===== src/rtl/rv_mem_arbiter.sv =====
// Two-port arbiter in front of the single-port unified memory of the multicycle core.
// Port 0 is the core (fetch, LW/SW), port 1 is the program loader / debug port.
// Each access is serialised as IDLE -> ACCESS (MEM_LAT cycles) -> DONE (one-cycle ack).
//
// state  | meaning
// -------+--------------------------------------------------------------
// IDLE   | no access in flight; requests are sampled and arbitrated here
// ACCESS | mem_en high, address/data/we held; cnt counts down to 0
// DONE   | ack pulses for the granted port; gnt clears on exit
module rv_mem_arbiter #(
  parameter int MEM_LAT   = 1,
  parameter bit FIXED_PRI = 1'b0
) (
  input  logic        clk,
  input  logic        rst,
  input  logic [1:0]  req,
  input  logic [1:0]  we,
  input  logic [31:0] addr0,
  input  logic [31:0] wdata0,
  input  logic [31:0] addr1,
  input  logic [31:0] wdata1,
  output logic [1:0]  ack,
  output logic [31:0] rdata,
  output logic [1:0]  gnt,
  output logic        busy,
  output logic        mem_en,
  output logic        mem_we,
  output logic [31:0] mem_addr,
  output logic [31:0] mem_wdata,
  input  logic [31:0] mem_rdata
);

  localparam int CW = $clog2(MEM_LAT + 1);
  localparam logic [CW-1:0] CNT_LOAD = CW'(MEM_LAT - 1);

  localparam logic [1:0] S_IDLE   = 2'd0;
  localparam logic [1:0] S_ACCESS = 2'd1;
  localparam logic [1:0] S_DONE   = 2'd2;

  logic [1:0]    state;
  logic [CW-1:0] cnt;
  logic          last_gnt;  // 1 = port 1 was granted last
  logic          win;       // 1 = port 1 wins this arbitration

  // Winner selection: fixed priority to the core, or round-robin on a tie
  always_comb begin
    win = 1'b0;
    if (FIXED_PRI) begin
      win = ~req[0];
    end else if (req == 2'b11) begin
      win = ~last_gnt;
    end else begin
      win = req[1];
    end
  end

  // Access sequencing, grant/latch of the winner's request, read data capture
  always_ff @(posedge clk) begin
    if (rst) begin
      state     <= S_IDLE;
      cnt       <= '0;
      last_gnt  <= 1'b1;
      gnt       <= 2'b00;
      mem_we    <= 1'b0;
      mem_addr  <= '0;
      mem_wdata <= '0;
      rdata     <= '0;
    end else begin
      case (state)
        S_IDLE: begin
          if (req != 2'b00) begin
            state     <= S_ACCESS;
            cnt       <= CNT_LOAD;
            last_gnt  <= win;
            gnt       <= win ? 2'b10 : 2'b01;
            mem_we    <= win ? we[1] : we[0];
            mem_addr  <= win ? addr1 : addr0;
            mem_wdata <= win ? wdata1 : wdata0;
          end
        end
        S_ACCESS: begin
          if (cnt == '0) begin
            if (!mem_we) begin
              rdata <= mem_rdata;
            end
            state <= S_DONE;
          end else begin
            cnt <= cnt - 1'b1;
          end
        end
        S_DONE: begin
          state <= S_IDLE;
          gnt   <= 2'b00;
        end
        default: begin
          state <= S_IDLE;
          gnt   <= 2'b00;
        end
      endcase
    end
  end

  // Decoded status: ack is the grant qualified by DONE, so it is one-hot or zero
  always_comb begin
    ack    = (state == S_DONE) ? gnt : 2'b00;
    mem_en = (state == S_ACCESS);
    busy   = (state != S_IDLE);
  end

endmodule

===== config.mk =====
export PLATFORM = asap7
export DESIGN_NAME = rv_mem_arbiter
export DESIGN_NICKNAME = d
export VERILOG_FILES = /design/src/rtl/rv_mem_arbiter.sv
export SDC_FILE = /design/constraint.sdc
export NUM_CORES = 1
export LEC_CHECK = 0
export BUFFER_PORTS_ARGS = -buffer_cell BUFx2_ASAP7_75t_R
export CORE_MARGIN = 2
export CORE_UTILIZATION = 45
export CORNER = TC
export DETAILED_ROUTE_END_ITERATION = 12
export HOLD_SLACK_MARGIN = 12.0
export PLACE_DENSITY = 0.83
export REMOVE_ABC_BUFFERS = 1
export SETUP_SLACK_MARGIN = 10.0
export SKIP_LAST_GASP = 1
export SLEW_MARGIN = 0
export SYNTH_ARGS = -nofsm -noshare
export SYNTH_HDL_FRONTEND = slang
export SYNTH_SLANG_ARGS = --single-unit

===== constraint.sdc =====
# times in ps, capacitances in fF
create_clock -name clk -period 302 [get_ports clk]
set_input_delay 15.1 -clock clk [delete_from_list [all_inputs] [get_ports clk]]
set_output_delay 15.1 -clock clk [all_outputs]
set_load 0.5 [all_outputs]

==> flow_summary_export.csv, run 1 <==
group,metric,value,unit
logic_synthesis,yosys-top-cells-area,"DFFHQNx1 (42%), AO221x1 (13%), AND2x4 (12%)",
power_and_ir_drop,power_leakage,110,nW
grt,grt_first_pass_wirelength,3470,µm
power_and_ir_drop,power_density,9530,nW/µm²
layout,fin_nets,1303,
worst_setup_path,rr_worst_depth,6,
grt,grt_max_degree,65,
sta,drv_slew,0,
detailed_routing,drt_iter0_drc,293,
sta,slew_headroom,58.2,%
logic_synthesis,synth_cells,528,
placed_design,placed_area,90.8,µm²
logic_synthesis,synth.distinct_cells,20,
grt,grt_usage,9.83,%
detailed_routing,routed_wirelength,2900,µm
layout,drive_gt1_share,67.3,%
clock_tree,clk_latency,68,ps
layout,antennaDiodeCount,0,
power_and_ir_drop,ir_drop,4000,µV
clock_tree,cts_sinks,102,
floorplanning,row_count,45,
clock_tree,root_buffer,"BUFx4",
worst_setup_path,path_delay_family,"buffers and inverters",
logic_synthesis,synth_common_cells,"DFFHQNx1 (102), INVx1 (102), NOR2x1 (63)",
logic_synthesis,synth-async-reset-ratio,0,%
worst_setup_path,crit_chain,"INVx1 -> OR3x1 -> BUFx6f -> NAND2x1 -> OA211x2 -> BUFx2",
placed_design,dpl.cell_count,855,
sta,fmax,3.42,GHz
worst_setup_path,r2r_slack,10,ps
clock_tree,cts_tree,"built",
detailed_routing,vias,7940,
clock_tree,cts_buffer_depth,2,
floorplanning,fp.dieArea,275,µm²
detailed_routing,avgViaCountPerCell,6.44,
sta,max_slew.worst_pin.slew,134,ps
worst_setup_path,cp_slowest_cell,"DFFHQNx1",
sta,setup_viol,0,
worst_setup_path,worst-path-max-fanout,64,
sta,fin_crit,292,ps
clock_tree,htreeDepth,3,
grt,grt-ovfl-total,0,
worst_setup_path,startpoint_type,"flop",
logic_synthesis,ys_seq_area_share,41.8,%
logic_synthesis,synthFlopType,"DFFHQNx1",
logic_synthesis,ys_warn_count,1,
floorplanning,ioPinCount,269,
worst_setup_path,cp.depth,6,
worst_setup_path,max_stage_delay,78,ps
layout,final_core_util,79.2,%
hold_path,min_path_type,"in2reg",
layout,final_cell_area,120,µm²
logic_synthesis,ys_seq_elements,102,
layout,synthToLayoutAreaGrowth,69.0,%
floorplanning,die_w,16.6,µm
placed_design,dp_hpwl,1610,µm
logic_synthesis,netlist_area,71.1,µm²
worst_setup_path,r2r-start,"state[1]",
worst_setup_path,endpoint,"rdata[29]",
detailed_routing,dr.pass1.iters,4,
sta,final_hold_viol_count,0,
detailed_routing,wl_per_cell,2.35,µm
outcome,status,"completed",
flow_run,drv_cap,0,
placed_design,place.gp.congestion,0.572,
worst_setup_path,cp_data_arrival_time,352,ps
worst_setup_path,required,362,ps
logic_synthesis,synth_area_leader_cell,"DFFHQNx1",
worst_setup_path,crit_buf_inv,3,
grt,grt_pass1_vias,6607,
sta,skew,5.39,ps
power_and_ir_drop,p_total,1.14,mW
placed_design,port-buffer-count,268,
clock_tree,cts_buffers,9,
sta,rsz0062_at_grt,"false",
floorplanning,design.core.area,152,µm²
detailed_routing,ant_nets,0,
detailed_routing,post-route-drc-count,0,
logic_synthesis,avgSynthCellArea,0.135,µm²
worst_setup_path,crit_path_start,"state[1]",
logic_synthesis,synth.top_cell.area_share,41.8,%
floorplanning,die_h,16.6,µm
clock_tree,path_clk_slew,34,ps
worst_setup_path,critPathCaptureType,"flop",
worst_setup_path,timing.rr.end,"rdata[29]",
sta,hold_slack,17.2,ps
sta,finalCritPeriodShare,96.7,%
floorplanning,start_util,46.9,%
layout,instances_no_fill,1232,
worst_setup_path,crit_type,"reg2reg",
[final cells by class]
type | count | area [µm²]
inverters | 104 | 4.65
well taps | 90 | 2.62
clock buffers | 11 | 1.47
clock inverters | 5 | 1.44
flip-flops and latches | 102 | 29.7
repair buffers | 639 | 47.1
multi-input cells | 281 | 33.1
fillers | 528 | 31.4
[per-stage QoR]
| stage | TNS [ps] | setup slack, ps |
|---|---|---|
| 2_1_floorplan | -12436 | -144 |
| 3_3_place_gp | 0 | 46.0 |
| 3_5_place_dp | 0 | 40.9 |
| 4_1_cts | 0 | 14.4 |
| 5_1_grt | 0 | 9.45 |
| 6_report | 0 | 9.87 |
[worst min-delay path by stage]
stage,cells past startpoint,startpoint,slack [ps],end
5_1_grt,5,wdata1[18],12,mem_wdata[18]
6_report,5,wdata1[18],17,mem_wdata[18]
2_1_floorplan,1,rst,29,last_gnt
3_5_place_dp,2,rst,50,last_gnt
3_3_place_gp,2,rst,50,last_gnt
4_1_cts,3,wdata0[6],-18,mem_wdata[6]
[cells by family after synthesis]
kind of cell           after synthesis  synth area share (%)
AOI/OAI and AO/OA                  114                  21.0
buffers and inverters              145                  11.6
DFF                                102                  41.8
and+or+nand+nor                    167                  25.5
[where the power goes]
group          switching, mW  total (mW)  internal [mW]
Combinational          0.160       0.399          0.239
Clock                  0.156       0.263          0.107
Sequential            0.0301       0.483          0.452
Total                  0.345        1.14          0.799
[cells in the final DEF, fill, tap and decap left out, types with 3 or more instances in the layout]
cell type | Yosys | routed
BUFx6f | 7 | 4
AND3x1 | 5 | 5
AND2x4 | 60 | 60
AND2x2 | 5 | 5
DFFHQNx1 | 102 | 102
OAI21x1 | 3 | 3
NAND2x1 | 32 | 32
OA21x2 | 8 | 8
OA211x2 | 37 | 37
NOR2x1 | 63 | 63
BUFx4 | 0 | 9
AO221x1 | 62 | 62
INVx1 | 102 | 101
BUFx3 | 2 | 4
AO21x1 | 3 | 3
BUFx2 | 29 | 629
[sequential cells by signal, summed over array words and instances (netlist names)]
register,cells
mem_we,1
rdata,32
state,2
mem_addr,32
last_gnt,1
gnt,2
mem_wdata,32
[worst min-delay path: cells and delay by family]
family                 cells  cell delay [ps]
buffers and inverters      3               50
AO/OA/AOI/OAI              1               24
AND/OR/NAND/NOR            1               17
[routing by layer]
metal  wire length, µm  GRT usage, %  share of wire [%]  up-vias
M6                   1        0.0222              0.034        4
M4                 324          4.79                 11      229
M7                   9         0.390               0.31        -
M2                 773          16.8                 27     3992
M3                1530          19.9                 53      766
M5                 261          6.50                9.0        6
M1                   -             -                  -     2943
[what timing repair did]
item / 4_1_cts / 5_1_grt
hold endpoints to repair: 100 / 65
gates resized for setup: 0 / 1
setup endpoints to repair: 0 / 2
setup buffers: 0 / 0
hold buffers: 176 / 185
No activity file was read; power rests on OpenSTA's default activity.
==> run 2, diff against run 1 <==
==> constraint.sdc (replaced) <==
# times in ps, capacitances in fF
create_clock -name clk -period 302 [get_ports clk]
set_input_delay 30.2 -clock clk [delete_from_list [all_inputs] [get_ports clk]]
set_output_delay 30.2 -clock clk [all_outputs]
set_load 0.5 [all_outputs]
==> run 2 against run 1 <==
Net effect:
- count of clock-buffer cells in the layout increased by 1
- maximum frequency increased by 1.8%
- setup slack improved by 5.2 ps
- worst hold slack improved by 0.22 ps
- core utilization decreased by 8.6 points
- clock power decreased by 2%
- first-iteration DRC count decreased by 7.5%
- sequential power about the same
- highest routed layer unchanged
- non-clock buffer count decreased by 167
- combinational power decreased by 13%
- wire length decreased by 17%
==> flow_summary_export.csv, run 2 (synthesis results as in run 1) <==
group,metric,value,unit
worst_setup_path,critPathCaptureType,"flop",
power_and_ir_drop,power_leakage,97.2,nW
layout,final_common_cell,"BUFx2",
worst_setup_path,startpoint_type,"flop",
clock_tree,postCtsSetupBuffers,0,
clock_tree,htreeDepth,3,
detailed_routing,routed_wirelength,2400,µm
clock_tree,clk_latency,66,ps
clock_tree,cts_sinks,102,
placed_design,dp_hpwl,1650,µm
sta,setup_viol,0,
clock_tree,cts_buffer_depth,2,
detailed_routing,avgViaCountPerCell,6.42,
power_and_ir_drop,p_seq_share,44.3,%
sta,slew_headroom,64.6,%
layout,final_core_util,70.6,%
sta,finalCritPeriodShare,95.0,%
worst_setup_path,required,357,ps
detailed_routing,post-route-drc-count,0,
sta,rsz0062_at_grt,"false",
detailed_routing,drt_iter0_drc,271,
detailed_routing,wl_per_cell,2.25,µm
layout,final_cell_area,107,µm²
layout,antennaDiodeCount,0,
clock_tree,cts_tree,"built",
clock_tree,root_buffer,"BUFx4",
layout,synthToLayoutAreaGrowth,50.6,%
sta,fmax,3.48,GHz
grt,grt_first_pass_wirelength,3540,µm
grt,grt_max_degree,65,
clock_tree,path_clk_slew,31,ps
power_and_ir_drop,clkPwrFrac,23.8,%
sta,fin_crit,287,ps
floorplanning,die_w,16.6,µm
floorplanning,ioPinCount,269,
floorplanning,design.core.area,152,µm²
grt,grt-ovfl-total,0,
power_and_ir_drop,p_int,0.774,mW
detailed_routing,ant_nets,0,
sta,max_slew.worst_pin.slew,113,ps
power_and_ir_drop,ir_drop,3700,µV
sta,drv_slew,0,
layout,largest_registers,"mem_addr: 32 flops, mem_wdata: 32 flops, rdata: 32 flops",
detailed_routing,wl_m4,283,µm
floorplanning,fp.dieArea,275,µm²
placed_design,placed_area,90.8,µm²
layout,drive_gt1_share,61.8,%
floorplanning,die_h,16.6,µm
power_and_ir_drop,p_sw,0.314,mW
clock_tree,cts_buffers,9,
detailed_routing,wl_m2,711,µm
power_and_ir_drop,p_comb_share,31.9,%
layout,final_cell_mix,"BUFx2 (464), INVx1 (101), DFFHQNx1 (100), NOR2x1 (63), AO221x1 (62)",
layout,fin_nets,1136,
power_and_ir_drop,power_density,10200,nW/µm²
sta,skew,4.52,ps
power_and_ir_drop,sw_frac_of_total,28.8,%
sta,final_hold_viol_count,0,
grt,grt_usage,10.0,%
flow_run,drv_cap,0,
grt,grt_pass1_vias,6741,
detailed_routing,vias,6839,
worst_setup_path,cp_data_arrival_time,342,ps
detailed_routing,wl_m3,1120,µm
placed_design,place.gp.congestion,0.575,
floorplanning,start_util,46.9,%
hold_path,min_path_type,"in2reg",
floorplanning,row_count,45,
worst_setup_path,worst-path-max-fanout,38,
placed_design,port-buffer-count,268,
power_and_ir_drop,p_total,1.09,mW
detailed_routing,dr.pass1.iters,4,
outcome,status,"completed",
worst_setup_path,crit_type,"reg2reg",
==> run 2: changes by cell type in the layout (fill, tap and decap cells not counted), sizes merged <==
cell,previous run,this run
BUF,650,484
INV,105,108
CKINVDC,4,0
==> run 2: power by group through the flow <==
stage               Combinational, mW  Sequential (mW)  Clock [mW]
floorplan                       0.181            0.494           0
global placement                0.271            0.497           0
detailed placement              0.275            0.497           0
CTS                             0.335            0.481       0.258
global route                    0.362            0.484       0.270
finish                          0.347            0.482       0.259
==> run 2: final timing paths <==
path | from | to | slack (ps) | cells after the start
max | state[0] | mem_wdata[23] | 15 | 6
min | addr1[9] | mem_addr[9] | 17 | 4
max reg2reg | state[0] | mem_wdata[23] | 15 | 6
min reg2reg | state[1] | state[1] | 74 | 1
==> run 2: area by class of cell <==
class	instances	area [µm²]
clock buffer	12	1.63
clock inverter	4	0.423
fill	606	44.5
inverter	104	4.65
multi-input combinational	281	33.1
sequential	102	29.8
tap	90	2.62
timing repair buffer	472	34.9
==> run 2: stage by stage <==
stage	instances	TNS, ps	hold slack [ps]	worst slack, ps
finish	1065	0	17.4	15.0
global route	1065	0	13.8	11.8
CTS	1046	0	-0.143	14.8
detailed placement	854	0	65.9	35.1
global placement	854	0	64.6	40.5
floorplan	487	-13132	44.2	-160
==> run 2: metal layers <==
metal / up-vias / part of all wire [%] / GRT usage (%)
M7: - / 0.21 / 0.205
M6: 2 / 0 / 0.0222
M5: 4 / 11 / 7.38
M2: 3416 / 30 / 17.5
M1: 2609 / - / -
M3: 592 / 47 / 19.9
M4: 216 / 12 / 4.46
==> run 2: repair_timing <==
item / in CTS / in global routing
hold buffers: 176 / 19
resized for setup: 0 / 3
setup endpoints to repair: 0 / 24
hold endpoints to repair: 98 / 10
==> run 2: worst max-delay path, stage by stage, from the launching register on <==
cell and delay, ps:
DFFHQNx2 79, OA211x2 54, BUFx10 34, NOR2x1 20
AO221x1 26, AND2x4 20, BUFx2 17
==> run 3, diff against run 2 <==
--- a/config.mk
+++ b/config.mk
@@ -6,12 +6,14 @@
 export NUM_CORES = 1
 export LEC_CHECK = 0
 export BUFFER_PORTS_ARGS = -buffer_cell BUFx2_ASAP7_75t_R
+export CELL_PAD_IN_SITES_DETAIL_PLACEMENT = 0
+export CELL_PAD_IN_SITES_GLOBAL_PLACEMENT = 2
 export CORE_MARGIN = 2
-export CORE_UTILIZATION = 45
+export CORE_UTILIZATION = 29
 export CORNER = TC
 export DETAILED_ROUTE_END_ITERATION = 12
 export HOLD_SLACK_MARGIN = 12.0
-export PLACE_DENSITY = 0.83
+export PLACE_DENSITY = 0.88
 export REMOVE_ABC_BUFFERS = 1
 export SETUP_SLACK_MARGIN = 10.0
 export SKIP_LAST_GASP = 1
==> run 3 against run 2 <==
Net effect:
- setup slack gained 5.8 ps
- sequential cell count is the same
- maximum frequency grew 2.1%
- die area grew 41%
- global-route usage shrank 3.1 points
- cell area grew 5.8%
- clock power shrank 2%
- core utilization shrank 23 points
- critical endpoint is now mem_wdata[6]
- sequential power is essentially flat
- via count shrank 1.0%
- non-clock buffer count grew 64
- largest cell class unchanged
==> flow_summary_export.csv, run 3 (synthesis results as in run 1) <==
group,metric,value,unit
clock_tree,cts_tree,"built",
sta,slew_headroom,59.6,%
layout,synthToLayoutAreaGrowth,59.4,%
floorplanning,start_util,29.7,%
layout,largest_registers,"mem_addr: 32 flops, mem_wdata: 32 flops, rdata: 32 flops",
power_and_ir_drop,sw_frac_of_total,29.3,%
detailed_routing,routed_wirelength,2350,µm
worst_setup_path,required,361,ps
layout,final_common_cell,"BUFx2",
worst_setup_path,worst-path-max-fanout,44,
power_and_ir_drop,clkPwrFrac,23.1,%
placed_design,dp_slack,48.7,ps
sta,skew,4.01,ps
worst_setup_path,startpoint_type,"flop",
power_and_ir_drop,power_density,9680,nW/µm²
power_and_ir_drop,p_comb_share,33.3,%
layout,instances_no_fill,1153,
layout,final_cell_mix,"BUFx2 (521), DFFHQNx1 (102), INVx1 (101), AO221x1 (62), NOR2x1 (61)",
sta,rsz0062_at_grt,"false",
worst_setup_path,cp_data_arrival_time,340,ps
sta,finalCritPeriodShare,93.1,%
floorplanning,die_w,19.7,µm
floorplanning,die_h,19.7,µm
sta,max_slew.worst_pin.slew,129,ps
grt,grt_first_pass_wirelength,3390,µm
clock_tree,cts_buffer_depth,2,
grt,grt-ovfl-total,0,
placed_design,dp_hpwl,1640,µm
detailed_routing,dr.pass1.iters,6,
sta,fmax,3.56,GHz
hold_path,min_path_type,"in2reg",
layout,antennaDiodeCount,0,
clock_tree,root_buffer,"BUFx4",
clock_tree,cts_sinks,102,
clock_tree,postCtsSetupBuffers,0,
power_and_ir_drop,p_total,1.10,mW
sta,setup_viol,0,
sta,layout_setup_ws,20.8,ps
worst_setup_path,crit_type,"reg2reg",
detailed_routing,vias,6769,
layout,final_core_util,47.3,%
detailed_routing,avgViaCountPerCell,5.87,
grt,grt_max_degree,65,
sta,final_hold_viol_count,0,
sta,hold_slack,15.4,ps
layout,fin_nets,1200,
placed_design,place.gp.congestion,0.541,
power_and_ir_drop,ir_drop,3160,µV
placed_design,dpl.cell_count,884,
sta,drv_slew,0,
detailed_routing,ant_nets,0,
power_and_ir_drop,p_int,0.776,mW
clock_tree,htreeDepth,3,
power_and_ir_drop,p_seq_share,43.6,%
hold_path,hp-start,"addr1[16]",
grt,grt_usage,6.91,%
clock_tree,path_clk_slew,33,ps
grt,grt_pass1_vias,6306,
power_and_ir_drop,power_leakage,103,nW
floorplanning,design.core.area,239,µm²
sta,fin_crit,281,ps
clock_tree,cts_buffers,9,
floorplanning,ioPinCount,269,
floorplanning,fp.dieArea,386,µm²
worst_setup_path,r2r-start,"state[0]",
detailed_routing,wl_per_cell,2.04,µm
outcome,status,"completed",
power_and_ir_drop,p_sw,0.321,mW
worst_setup_path,critPathCaptureType,"flop",
floorplanning,row_count,57,
flow_run,drv_cap,0,
layout,drive_gt1_share,64.2,%
worst_setup_path,crit_path_start,"state[0]",
detailed_routing,drt_iter0_drc,270,
detailed_routing,post-route-drc-count,0,
placed_design,port-buffer-count,268,
clock_tree,clk_latency,67,ps
==> run 3: cell types whose count changed in the layout (fill, tap and decap cells not counted) <==
cell          previous run  this run
INVx3                    1         3
DFFHQNx2                 2         0
BUFx6f                   4         5
CKINVDCx5p33             0         2
BUFx10                   2         4
NOR2x1                  63        61
BUFx3                    3         6
NOR2x2                   0         2
INVx5                    4         2
DFFHQNx1               100       102
BUFx4                   10         9
BUFx2                  464       521
==> run 3: worst paths after layout <==
check / end / slack, ps / cells after the start
worst min-delay path: mem_addr[16] / 15 / 4
worst min register to register: state[1] / 81 / 2
worst max register to register: mem_wdata[6] / 21 / 7
worst max-delay path: mem_wdata[6] / 21 / 7
==> run 3: area by class of cell <==
class	count	area, µm²
Clock inverter	6	1.01
Tap cell	114	3.32
Timing Repair Buffer	536	40.1
Clock buffer	10	1.36
Multi-Input combinational cell	281	33.2
Inverter	104	4.65
Fill cell	1201	126
Sequential cell	102	29.7
==> run 3: critical path, stage by stage (launching register included) <==
cell and delay (ps):
DFFHQNx1 60, BUFx3 28, OA211x2 44, BUFx10 37, NOR2x1 21, AO221x1 25, BUFx2 20, AND2x4 17
==> run 3: stage by stage <==
stage | instance area, µm² | setup TNS, ps
after global routing | 113 | 0
after global placement | 92.3 | 0
final | 113 | 0
after floorplan | 67.4 | -13132
after detailed placement | 92.3 | 0
after CTS | 108 | 0
==> run 3: power groups by stage <==
stage               clock network [mW]  registers [mW]  logic (mW)
floorplan                            0           0.494       0.181
detailed placement                   0           0.495       0.284
finish                           0.253           0.479       0.366
global placement                     0           0.496       0.283
CTS                              0.260           0.479       0.340
global route                     0.270           0.481       0.385
==> run 3: what timing repair did <==
item,4_1_cts,5_1_grt
hold buffers,181,72
endpoints found under the setup margin,0,20
resized for setup,0,4
hold endpoints to repair,100,44
==> run 3: metal layers <==
| layer | GRT usage (%) | wire, µm | vias up |
|---|---|---|---|
| M3 | 12.9 | 1040 | 474 |
| M7 | 0 | 0 | - |
| M4 | 3.81 | 282 | 192 |
| M5 | 4.36 | 232 | 0 |
| M1 | - | - | 2737 |
| M2 | 13.1 | 793 | 3366 |
| M6 | 0 | 0 | 0 |
